===== config.mk =====
export PLATFORM = ihp-sg13g2
export DESIGN_NAME = wishbone_arbiter
export DESIGN_NICKNAME = d
export VERILOG_FILES = /design/src/rtl/wishbone_pkg.sv /design/src/rtl/rr_picker.sv /design/src/rtl/wishbone_arbiter.sv
export SDC_FILE = /design/constraint.sdc
export NUM_CORES = 1
export LEC_CHECK = 0
export ABC_AREA = 0
export BUFFER_PORTS_ARGS = -buffer_cell sg13g2_buf_2
export CORE_MARGIN = 20
export CORE_UTILIZATION = 30
export CTS_BUF_LIST = sg13g2_buf_16
export CTS_CLUSTER_DIAMETER = 150
export DETAILED_ROUTE_END_ITERATION = 12
export PLACE_DENSITY = 0.64
export SYNTH_ARGS = -nofsm -noshare
export SYNTH_HDL_FRONTEND = slang
export SYNTH_HIERARCHICAL = 1
export SYNTH_SLANG_ARGS = --single-unit

===== constraint.sdc =====
create_clock -name clk -period 1.3 [get_ports clk]
set_input_delay 0.195 -clock clk [delete_from_list [all_inputs] [get_ports clk]]
set_output_delay 0.195 -clock clk [all_outputs]
set_load 0.02 [all_outputs]

===== src/rtl/wishbone_pkg.sv =====
// rtl/wishbone_pkg.sv - shared Wishbone widths, arbiter state type and defaults
//
// Purpose: common constants and types for the Wishbone arbiter slice.
// Ports:   none (package).
package wishbone_pkg;

   localparam int WB_ADDR_W          = 24;
   localparam int WB_DATA_W          = 16;
   localparam int WB_TIMEOUT_DEFAULT = 255;

   typedef enum logic {
      IDLE    = 1'b0,
      GRANTED = 1'b1
   } arb_state_t;

   // Index width for a master count; one bit minimum so a lone master still has a register.
   function automatic int idx_width(input int n);
      return (n > 1) ? $clog2(n) : 1;
   endfunction

endpackage


===== src/rtl/rr_picker.sv =====
// rtl/rr_picker.sv - combinational round-robin first-set search
//
// Purpose: pick the first set request bit after the previous winner, wrapping modulo N.
// Ports:
//   req    in  N      request vector
//   last   in  IDX_W  index of the previous winner
//   valid  out 1      at least one request is set
//   idx    out IDX_W  chosen index (0 when valid is low)
module rr_picker #(
   parameter int N     = 2,
   parameter int IDX_W = 1
) (
   input  logic [N-1:0]     req,
   input  logic [IDX_W-1:0] last,
   output logic             valid,
   output logic [IDX_W-1:0] idx
);

   int               cand_full;
   logic [IDX_W-1:0] cand;

   always_comb begin
      valid     = 1'b0;
      idx       = '0;
      cand_full = 0;
      cand      = '0;
      // Scan starts one past the previous winner, so that winner is considered last.
      for (int k = 1; k <= N; k++) begin
         cand_full = (int'(last) + k) % N;
         cand      = cand_full[IDX_W-1:0];
         if (!valid && req[cand]) begin
            valid = 1'b1;
            idx   = cand;
         end
      end
   end

endmodule


===== src/rtl/wishbone_arbiter.sv =====
// rtl/wishbone_arbiter.sv - round-robin Wishbone classic arbiter with strobe watchdog
//
// Purpose: share one Wishbone slave between N_MASTERS masters, one grant per cyc envelope,
//          with a watchdog that error-terminates strobes the slave never acknowledges.
// Ports:
//   clk, rstN                      clock, asynchronous active-low reset
//   mCycI/mStbI/mWeI   in  N       per-master cycle, strobe, write enable
//   mAdrI              in  N*ADDR_W per-master address, master i at [i*ADDR_W +: ADDR_W]
//   mDatI              in  N*DATA_W per-master write data, same packing
//   mDatO              out DATA_W  read data broadcast to all masters
//   mAckO/mErrO        out N       per-master acknowledge / timeout error
//   sCycO/sStbO/sWeO   out 1       slave controls
//   sAdrO/sDatO        out         slave address / write data
//   sDatI/sAckI        in          slave read data / acknowledge
module wishbone_arbiter
   import wishbone_pkg::*;
#(
   parameter int N_MASTERS = 2,
   parameter int ADDR_W    = WB_ADDR_W,
   parameter int DATA_W    = WB_DATA_W,
   parameter int TIMEOUT   = WB_TIMEOUT_DEFAULT
) (
   input  logic                          clk,
   input  logic                          rstN,
   input  logic [N_MASTERS-1:0]          mCycI,
   input  logic [N_MASTERS-1:0]          mStbI,
   input  logic [N_MASTERS-1:0]          mWeI,
   input  logic [N_MASTERS*ADDR_W-1:0]   mAdrI,
   input  logic [N_MASTERS*DATA_W-1:0]   mDatI,
   output logic [DATA_W-1:0]             mDatO,
   output logic [N_MASTERS-1:0]          mAckO,
   output logic [N_MASTERS-1:0]          mErrO,
   output logic                          sCycO,
   output logic                          sStbO,
   output logic                          sWeO,
   output logic [ADDR_W-1:0]             sAdrO,
   output logic [DATA_W-1:0]             sDatO,
   input  logic [DATA_W-1:0]             sDatI,
   input  logic                          sAckI
);

   localparam int               IDX_W      = idx_width(N_MASTERS);
   localparam logic [IDX_W-1:0] LAST_RESET = IDX_W'(N_MASTERS - 1);
   localparam logic [15:0]      WD_LAST    = 16'(TIMEOUT - 1);

   arb_state_t             state, state_nxt;
   logic [IDX_W-1:0]       owner, owner_nxt;
   logic [IDX_W-1:0]       lastOwner, last_owner_nxt;
   logic [15:0]            wdCnt, wd_cnt_nxt;
   logic [N_MASTERS-1:0]   err_nxt;
   logic                   pick_valid;
   logic [IDX_W-1:0]       pick_idx;

   rr_picker #(
      .N     (N_MASTERS),
      .IDX_W (IDX_W)
   ) u_picker (
      .req   (mCycI),
      .last  (lastOwner),
      .valid (pick_valid),
      .idx   (pick_idx)
   );

   assign mDatO = sDatI;

   // Slave-side mux and ack routing; everything is zero outside a grant so an async
   // reset drops the bus in the same instant.
   always_comb begin
      sCycO = 1'b0;
      sStbO = 1'b0;
      sWeO  = 1'b0;
      sAdrO = '0;
      sDatO = '0;
      mAckO = '0;
      if (state == GRANTED) begin
         sCycO = mCycI[owner];
         // Strobe is withheld during the error cycle so the slave sees the transfer end.
         sStbO = mStbI[owner] & ~mErrO[owner];
         sWeO  = mWeI[owner];
         sAdrO = mAdrI[int'(owner)*ADDR_W +: ADDR_W];
         sDatO = mDatI[int'(owner)*DATA_W +: DATA_W];
         mAckO[owner] = sAckI & sStbO;
      end
   end

   always_comb begin
      state_nxt      = state;
      owner_nxt      = owner;
      last_owner_nxt = lastOwner;
      wd_cnt_nxt     = wdCnt;
      err_nxt        = '0;
      case (state)
         IDLE: begin
            wd_cnt_nxt = '0;
            if (pick_valid) begin
               owner_nxt = pick_idx;
               state_nxt = GRANTED;
            end
         end
         GRANTED: begin
            if (!mCycI[owner]) begin
               last_owner_nxt = owner;
               wd_cnt_nxt     = '0;
               state_nxt      = IDLE;
            end else if (sAckI || !sStbO) begin
               // An ack arriving on the expiry cycle wins over the timeout.
               wd_cnt_nxt = '0;
            end else if (wdCnt == WD_LAST) begin
               err_nxt[owner] = 1'b1;
               wd_cnt_nxt     = '0;
            end else begin
               wd_cnt_nxt = wdCnt + 16'd1;
            end
         end
         default: state_nxt = IDLE;
      endcase
   end

   always_ff @(posedge clk or negedge rstN) begin
      if (!rstN) begin
         state     <= IDLE;
         owner     <= '0;
         lastOwner <= LAST_RESET;
         wdCnt     <= '0;
         mErrO     <= '0;
      end else begin
         state     <= state_nxt;
         owner     <= owner_nxt;
         lastOwner <= last_owner_nxt;
         wdCnt     <= wd_cnt_nxt;
         mErrO     <= err_nxt;
      end
   end

endmodule


==> metrics.cfg, run 1 <==
[critical_path]
crit_type = reg -> out
worstSetupStartpointType = register
crit_arrival_ns = 1.01
cp_slowest_stage_delay_ns = 0.25
crit_buf_inv = 3
worstPathCellList = buf_1 -> buf_1 -> nand2_1 -> a21oi_1 -> buf_2
cp.required_ns = 1.11
crit_family = buffers and inverters
worstSetupEndpointType = output pin
crit_fanout = 8
critPathSlowestCell = dfrbpq_1
cp_common_cell = buf_1

[floorplanning]
initial_core_util_pct = 31.3
nWellTaps = 0
coreArea_um2 = 10000
rows = 26
io_pins = 168
die_h_um = 142
dieArea_um2 = 20200
die_x_um = 142

[cts]
postCtsHoldBufs = 0
clk_latency_ns = 0.13
clkTransAtPathRegs_ns = 0.02
cts.sinks = 21
cts_tree = done
htreeDepth = 2
root_buffer = buf_16
cts_inserted_buffers = 5
clk_path_buf_depth = 2

[sta]
finalSetupViolations = 0
fin_skew_ns = 0.00162
worst_slew_pin_slew_ns = 0.296
hold_viol_final = 0
fmax_ghz = 0.831
rsz0062_at_grt = no
max_slew_margin_pct = 88.2
fin_crit_sh_pct = 92.6
fin_crit_ns = 1.20
drv_fanout = 0
report.final.slew_viol_count = 0
setup_tns_ns = 0

[layout]
drive_gt1_share_pct = 37.4
antenna_cells = 0
regArea_um2 = 1030
multi_input_area_um2 = 1790
nets = 508
fill_cells = 655
area_growth_pct = 46.5
fin_cells = 404
layout_commonest_cell = buf_2
final_cell_area_um2 = 4580
final_cell_mix = buf_2, nand2_1, a21oi_1, dfrbpq_1, buf_1

[synth]
ys_ff_latch = 21
ys_seq_area_share_pct = 32.9
synth_area_um2 = 3130
yosys_warnings = 4
synth.distinct_cells = 26
syn_area_per_cell_um2 = 11.8
postSynthCellCount = 265
synth_nets = 370

[power_and_ir_drop]
totalPowerFinal_mw = 3.58
p_per_area_nw_per_um2 = 780
power.leakage_nw = 359
max-vdd-ir-drop_mv = 14.2

[global_route]
grt_pass1_wl_um = 14800
grt_use_total_pct = 6.79
grt-ovfl-total = 0
grt_pass1_vias = 2150
antenna_found_initial = 0
grt_max_degree = 9

[job]
maxCapViolCount = 0

[drt]
drc = 0
vias_per_cell = 5.29
antenna_left = 0
totalWireLength_um = 10100
drtPass1Iterations = 4
vias = 2137
drtIter0Drc = 96
wire_per_inst_um = 25.0

[hold_path]
hold_path_class = in -> reg

[place]
portBuffers = 135
place.gp.congestion = 0.591
dp_hpwl_um = 8900
dpl.cell_count = 396
place_area_um2 = 4330

[run_status]
outcome = finished clean

worst paths after layout:
path / cells past startpoint / slack, ns / to / start
worst min register to register: 2 / 0.31 / lastOwner / lastOwner
worst max register to register: 4 / 0.19 / wdCnt[2] / wdCnt[0]
max in group asynchronous: 2 / 0.71 / wdCnt[1] / rstN
worst min-delay path: 3 / 0.28 / lastOwner / mCycI[1]
worst max-delay path: 5 / 0.1 / sAdrO[3] / owner
min in group asynchronous: 1 / 0.29 / wdCnt[3] / rstN
worst min-delay path: cells and delay by family:
family / cells / cell delay, ns
AO/OA/AOI/OAI: 2 / 0.09
buffers and inverters: 1 / 0.07
synthesized netlist by cell type:
cell type | instances | area share (%)
nand2_1 | 87 | 20
a21oi_1 | 43 | 12
buf_1 | 29 | 6.7
dfrbpq_1 | 21 | 33
nor3_1 | 14 | 4.1
nor2_1 | 11 | 2.6
inv_1 | 10 | 1.7
xnor2_1 | 10 | 4.6
nand3_1 | 5 | 1.5
nand4_1 | 5 | 1.7
xor2_1 | 5 | 2.3
nor4_1 | 4 | 1.4
buf_2 | 3 | 0.87
o21ai_1 | 3 | 0.87
and2_1 | 2 | 0.58
and4_1 | 2 | 0.93
or2_1 | 2 | 0.58
a21o_1 | 1 | 0.41
and3_1 | 1 | 0.41
buf_4 | 1 | 0.46
mux2_1 | 1 | 0.58
nand2b_1 | 1 | 0.29
nand3b_1 | 1 | 0.41
nor2b_1 | 1 | 0.29
nor4_2 | 1 | 0.70
or4_1 | 1 | 0.46
flip-flops by register name (all words and copies together), names as in the netlist:
register   flops
mErrO          2
state          1
wdCnt         16
owner          1
lastOwner      1
logic make-up (layout without fill, tap and decap cells):
group                  Yosys count  count (layout)  share of synthesized area (%)
AO/OA/AOI/OAI                   47              47                           13.7
XOR/XNOR                        15              15                           6.96
buffers and inverters           43             182                           9.80
flip-flops                      21              21                           32.9
multiplexers                     1               1                          0.580
AND/OR/NAND/NOR                138             138                           36.0
layer usage:
layer   vias to the layer above  track usage, %  wire length (um)
Metal1                     1149               -                 -
Metal2                      947            18.8              5880
Metal3                       41            9.00              3830
Metal4                        0           0.705               368
Metal5                        -               0                 0
stage by stage:
step                      hold WS, ns  util, %  setup WS [ns]
after floorplan                 0.280        -          0.255
after global placement          0.298     43.3          0.209
after detailed placement        0.306     43.3          0.176
after CTS                       0.282     45.8         0.0222
after global routing            0.288     45.8         0.0130
final                           0.285     45.8         0.0963
final cells by class:
type | count | area share (%)
clock buffer | 5 | 4.95
clock inverter | 3 | 0.356
inverter | 10 | 1.23
multi-input combinational | 201 | 39.1
sequential | 21 | 22.4
timing repair buffer | 164 | 31.9
report_power, final:
| group | internal (mW) | switching (mW) | total [mW] |
|---|---|---|---|
| sequential | 0.939 | 0.0413 | 0.980 |
| combinational | 0.688 | 1.14 | 1.83 |
| clock | 0.566 | 0.203 | 0.770 |
repair_timing:
action | 4_1_cts | 5_1_grt
setup buffers | 0 | 0
resized for setup | 0 | 4
endpoints found under the setup margin | 0 | 14
(Power assumes the default switching activity.)
==> run 2, diff against run 1 <==
--- a/config.mk
+++ b/config.mk
@@ -13,6 +13,7 @@
 export CTS_CLUSTER_DIAMETER = 150
 export DETAILED_ROUTE_END_ITERATION = 12
 export PLACE_DENSITY = 0.64
+export RECOVER_POWER = 25
 export SYNTH_ARGS = -nofsm -noshare
 export SYNTH_HDL_FRONTEND = slang
 export SYNTH_HIERARCHICAL = 1
==> run 2 against run 1 <==
  * Sequential cell count stayed put
  * Clock power barely moved
  * Clock skew barely moved
  * Register-to-register slack about the same
  * Wire length barely moved
  * First-iteration DRC count grew 7.3%
  * Fmax hardly changed
  * Worst hold slack barely moved
  * Largest power group unchanged
  * Highest routed layer unchanged
==> metrics.cfg, run 2 (synthesized netlist as in run 1, its figures left out) <==
[power_and_ir_drop]
p_per_area_nw_per_um2 = 780  ; about the same
sw_frac_of_total_pct = 38.7  ; about the same
switchingPower_mw = 1.38  ; about the same
p_clk_share_pct = 21.5  ; about the same
internal-power_mw = 2.19  ; about the same
power.leakage_nw = 359  ; about the same
p_comb_share_pct = 51.1  ; about the same
totalPowerFinal_mw = 3.58  ; about the same
pwr-share-seq_pct = 27.4  ; about the same
max-vdd-ir-drop_mv = 14.3  ; +0.11%

[layout]
final_cell_area_um2 = 4580  ; about the same
final_cell_mix = buf_2, nand2_1, a21oi_1, buf_1, dfrbpq_1
layout_commonest_cell = buf_2
antenna_cells = 0  ; unchanged
largest_reg_flops = 16  ; unchanged
area_growth_pct = 46.5  ; about the same
reg_top3 = wdCnt x16, mErrO x2
nets = 508  ; unchanged
fill_cells = 655  ; unchanged
drive_gt1_share_pct = 37.1  ; -0.25 points
regMostFlops = wdCnt

[critical_path]
cp_common_cell = buf_1
crit_fanout = 8  ; unchanged
crit_cells = 5  ; unchanged
critPathSlowestCell = dfrbpq_1
crit_family = buffers and inverters
worstSetupStartpointType = register
worstPathCellList = buf_1 -> buf_1 -> nand2_1 -> a21oi_1 -> buf_2
r2r_cells = 4  ; unchanged
crit_arrival_ns = 1.01  ; about the same
crit_buf_inv = 3  ; unchanged
cp_slowest_stage_delay_ns = 0.25  ; about the same
worstSetupEndpointType = output pin
cp.required_ns = 1.11  ; about the same
crit_type = reg -> out

[sta]
fmax_ghz = 0.831  ; about the same
report.final.slew_viol_count = 0  ; unchanged
worst_slew_pin_slew_ns = 0.296  ; unchanged
max_slew_margin_pct = 88.2  ; unchanged
fin_crit_sh_pct = 92.6  ; about the same
setup_tns_ns = 0  ; unchanged
hold_viol_final = 0  ; unchanged
rsz0062_at_grt = no
finalSetupViolations = 0  ; unchanged
drv_fanout = 0  ; unchanged
fin_skew_ns = 0.00162  ; -0.0000000100 ns
fin_crit_ns = 1.20  ; +0.000312 ns

[cts]
root_buffer = buf_16
cts.sinks = 21  ; unchanged
htreeDepth = 2  ; unchanged
clk_latency_ns = 0.13  ; about the same
clkTransAtPathRegs_ns = 0.02  ; about the same
cts-resized-gates = 0  ; unchanged
cts_inserted_buffers = 5  ; unchanged
cts_tree = done
postCtsSetupBuffers = 0  ; unchanged
postCtsHoldBufs = 0  ; unchanged
clk_path_buf_depth = 2  ; unchanged

[drt]
wire_per_inst_um = 25.0  ; about the same
drtPass1Iterations = 4  ; unchanged
antenna_left = 0  ; unchanged
drtIter0Drc = 103  ; +7.3%
totalWireLength_um = 10100  ; about the same
drc = 0  ; unchanged
vias_per_cell = 5.26  ; -0.47%
vias = 2127  ; -0.47%

[place]
dp_hpwl_um = 8900  ; unchanged
place_area_um2 = 4330  ; unchanged
portBuffers = 135  ; unchanged
place.gp.congestion = 0.591  ; unchanged

[floorplanning]
io_pins = 168  ; unchanged
nWellTaps = 0  ; unchanged
die_h_um = 142  ; unchanged
initial_core_util_pct = 31.3  ; unchanged
rows = 26  ; unchanged
dieArea_um2 = 20200  ; unchanged
die_x_um = 142  ; unchanged
coreArea_um2 = 10000  ; unchanged

[global_route]
grt_use_total_pct = 6.79  ; unchanged
antenna_found_initial = 0  ; unchanged
grt_pass1_vias = 2150  ; unchanged
grt_max_degree = 9  ; unchanged
grt_pass1_wl_um = 14800  ; unchanged
grt-ovfl-total = 0  ; unchanged

[hold_path]
hold_path_class = in -> reg
holdPathStages = 3  ; unchanged

[run_status]
outcome = finished clean

[job]
maxCapViolCount = 0  ; unchanged

-- run 2: changes by cell type in the layout (fill, tap and decap cells not counted) --
cell	delta
buf_1	+1
buf_2	-1
-- run 2: power by group through the flow --
| stage | registers (mW) | logic, mW | clock network, mW |
|---|---|---|---|
| finish | 0.980 | 1.83 | 0.770 |
| global route | 0.985 | 2.00 | 0.803 |
| CTS | 0.979 | 1.84 | 0.781 |
| detailed placement | 0.985 | 1.83 | 0 |
| global placement | 0.981 | 1.82 | 0 |
| floorplan | 0.969 | 1.04 | 0 |
-- run 2: worst register-to-register path: cells and delay by family, from the launching register on --
family        cells  stage delay (ns)
flops             1             0.22
buf+inv           1             0.18
simple gates      3             0.58
-- run 2: worst paths after layout --
check	start	to	slack, ns
max	owner	sAdrO[3]	0.1
min	mCycI[1]	lastOwner	0.28
max reg2reg	wdCnt[0]	wdCnt[2]	0.19
min reg2reg	lastOwner	lastOwner	0.31
max in group asynchronous	rstN	wdCnt[1]	0.64
min in group asynchronous	rstN	wdCnt[3]	0.36
-- run 2: metal layers --
layer	vias to the layer above	global-route usage [%]	wire length (um)
Metal1	1149	-	-
Metal2	943	18.8	5850
Metal3	35	9.00	3870
Metal4	0	0.705	378
Metal5	-	0	0
-- run 2: final cells by class --
| type | count | area, um^2 | share of cell area (%) |
|---|---|---|---|
| inverters | 10 | 56.2 | 1.23 |
| flip-flops and latches | 21 | 1030 | 22.5 |
| multi-input cells | 201 | 1790 | 39.1 |
| repair buffers | 164 | 1460 | 31.9 |
| clock buffers | 5 | 227 | 4.95 |
| clock inverters | 3 | 16.3 | 0.356 |
-- run 2: through the flow --
stage	hold slack, ns	util (%)	cells	setup slack, ns
after floorplan	0.280	-	265	0.255
after global placement	0.298	43.3	396	0.209
after detailed placement	0.306	43.3	396	0.176
after CTS	0.282	45.8	404	0.0222
after global routing	0.288	45.8	404	0.0130
final	0.285	45.8	404	0.0959
==> run 3, diff against run 2 <==
--- a/config.mk
+++ b/config.mk
@@ -6,13 +6,14 @@
 export NUM_CORES = 1
 export LEC_CHECK = 0
 export ABC_AREA = 0
+export ABC_CLOCK_PERIOD_IN_PS = 1300
 export BUFFER_PORTS_ARGS = -buffer_cell sg13g2_buf_2
 export CORE_MARGIN = 20
-export CORE_UTILIZATION = 30
+export CORE_UTILIZATION = 23
 export CTS_BUF_LIST = sg13g2_buf_16
 export CTS_CLUSTER_DIAMETER = 150
 export DETAILED_ROUTE_END_ITERATION = 12
-export PLACE_DENSITY = 0.64
+export PLACE_DENSITY = 0.51
 export RECOVER_POWER = 25
 export SYNTH_ARGS = -nofsm -noshare
 export SYNTH_HDL_FRONTEND = slang
==> run 3 against run 2 <==
  * Via count grew 0.80%
  * Fmax grew 1.1%
  * Combinational power is essentially flat
  * Power grew 1.3%
  * Setup slack gained 0.014 ns
  * Worst hold slack lost 0.0029 ns
  * Sequential cell count is the same
  * Largest cell class unchanged
==> metrics.cfg, run 3 (synthesized netlist as in run 1, its figures left out) <==
[run_status]
outcome = finished clean

[floorplanning]
initial_core_util_pct = 23.7  ; -7.5 points
die_h_um = 157  ; +10%
rows = 30  ; +15%
die_x_um = 157  ; +10%
io_pins = 168  ; unchanged
dieArea_um2 = 24500  ; +21%
nWellTaps = 0  ; unchanged
coreArea_um2 = 13200  ; +32%

[sta]
fin_crit_ns = 1.19  ; -0.0136 ns
fin_crit_sh_pct = 91.6  ; -1.0 points
report.final.slew_viol_count = 0  ; unchanged
fin_skew_ns = 0.00189  ; +0.000269 ns
fin_ws_ns = 0.109  ; +0.0136 ns
holdWs_ns = 0.282  ; -0.00291 ns
fmax_ghz = 0.840  ; +1.1%
rsz0062_at_grt = yes
hold_viol_final = 0  ; unchanged
finalSetupViolations = 0  ; unchanged
worst_slew_pin_slew_ns = 0.300  ; +0.00445 ns
max_slew_margin_pct = 88.0  ; -0.18 points
drv_fanout = 0  ; unchanged

[layout]
fill_cells = 938  ; +43%
reg_top3 = wdCnt x16, mErrO x2
multi_input_area_um2 = 1790  ; unchanged
nets = 512  ; +0.79%
area_growth_pct = 47.3
fin_util_pct = 35.0  ; -11 points
final_cell_area_um2 = 4610  ; +0.59%
layout_commonest_cell = buf_2
largest_reg_flops = 16  ; unchanged
regMostFlops = wdCnt
antenna_cells = 0  ; unchanged
final_cell_mix = buf_2, nand2_1, a21oi_1, buf_1, dfrbpq_1
drive_gt1_share_pct = 36.5  ; -0.61 points
regArea_um2 = 1030  ; unchanged

[drt]
drtPass1Iterations = 4  ; unchanged
wire_per_inst_um = 26.2  ; +4.9%
antenna_left = 0  ; unchanged
drtIter0Drc = 75  ; -27%
vias = 2144  ; +0.80%
vias_per_cell = 5.25  ; -0.19%
drc = 0  ; unchanged
totalWireLength_um = 10700  ; +6.0%

[critical_path]
crit_type = reg -> out
worstSetupEndpointType = output pin
cp.required_ns = 1.11  ; about the same
reg2reg_from = wdCnt[4]
crit_fanout = 8  ; unchanged
worstSetupStartpointType = register
crit_arrival_ns = 1.00  ; about the same
crit_start = owner

[cts]
root_buffer = buf_16
cts_tree = done
clk_latency_ns = 0.13  ; about the same
htreeDepth = 2  ; unchanged
clkTransAtPathRegs_ns = 0.02  ; about the same
cts.sinks = 21  ; unchanged
cts_inserted_buffers = 5  ; unchanged
clk_path_buf_depth = 2  ; unchanged

[global_route]
grt_pass1_vias = 2234  ; +3.9%
grt_max_degree = 9  ; unchanged
grt_pass1_wl_um = 16000  ; +7.8%
grt-ovfl-total = 0  ; unchanged
grt_use_total_pct = 5.96  ; -0.83 points
antenna_found_initial = 0  ; unchanged

[place]
place.gp.congestion = 0.612  ; +3.4%
dp_hpwl_um = 9210  ; +3.6%
place_area_um2 = 4350  ; +0.38%
portBuffers = 135  ; unchanged
dp_slack_ns = 0.135  ; -0.0409 ns

[hold_path]
hold_path_class = in -> reg
min_from = sAckI

[power_and_ir_drop]
max-vdd-ir-drop_mv = 10.0  ; -30%
power.leakage_nw = 549  ; +53%
p_per_area_nw_per_um2 = 786  ; +0.68%

[job]
maxCapViolCount = 0  ; unchanged

-- run 3: cell count changes in the layout (fill, tap and decap cells not counted) --
cell / previous run / this run
buf_2: 141 / 140
buf_1: 21 / 26
-- run 3: final cells by class --
type	count	share of cell area (%)
Sequential cell	21	22.3
Clock inverter	3	0.354
Multi-Input combinational cell	201	38.9
Timing Repair Buffer	168	32.3
Clock buffer	5	4.92
Inverter	10	1.22
-- run 3: critical path, cell delays in order, from the launching register on --
cell and delay (ns):
dfrbpq_1 0.23, buf_1 0.17, buf_1 0.19, nand2_1 0.07, a21oi_1 0.08, buf_2 0.12
-- run 3: layer usage --
layer / track usage [%] / wire length [um] / vias to the layer above
Metal4: 0.114 / 109 / 0
Metal1: - / - / 1160
Metal5: 0 / 0 / -
Metal2: 16.1 / 6260 / 956
Metal3: 8.57 / 4330 / 28
-- run 3: repair_timing --
item                                    in CTS  in global routing
endpoints found under the setup margin       9                 30
pin swaps                                    0                  0
gates resized for setup                      2                  6
hold buffers                                 0                  0
setup buffers                                0                  0
-- run 3: where the power goes --
group	total [mW]	internal, mW	switching (mW)
clock	0.779	0.566	0.212
combinational	1.86	0.697	1.17
sequential	0.979	0.939	0.0395
total	3.62	2.20	1.42
-- run 3: final timing paths --
check / to / slack, ns / cells past startpoint
worst min register to register: lastOwner / 0.31 / 2
max in group asynchronous: wdCnt[9] / 0.63 / 2
worst min-delay path: mErrO[0] / 0.28 / 3
min in group asynchronous: wdCnt[8] / 0.37 / 1
worst max-delay path: sDatO[9] / 0.11 / 5
worst max register to register: wdCnt[15] / 0.15 / 5
-- run 3: metrics by stage --
step / total power, mW / TNS [ns] / cells
floorplan: 2.01 / 0 / 265
global placement: 2.82 / 0 / 400
detailed placement: 2.84 / 0 / 400
CTS: 3.63 / 0 / 408
global route: 3.84 / -0.0146 / 408
finish: 3.62 / 0 / 408
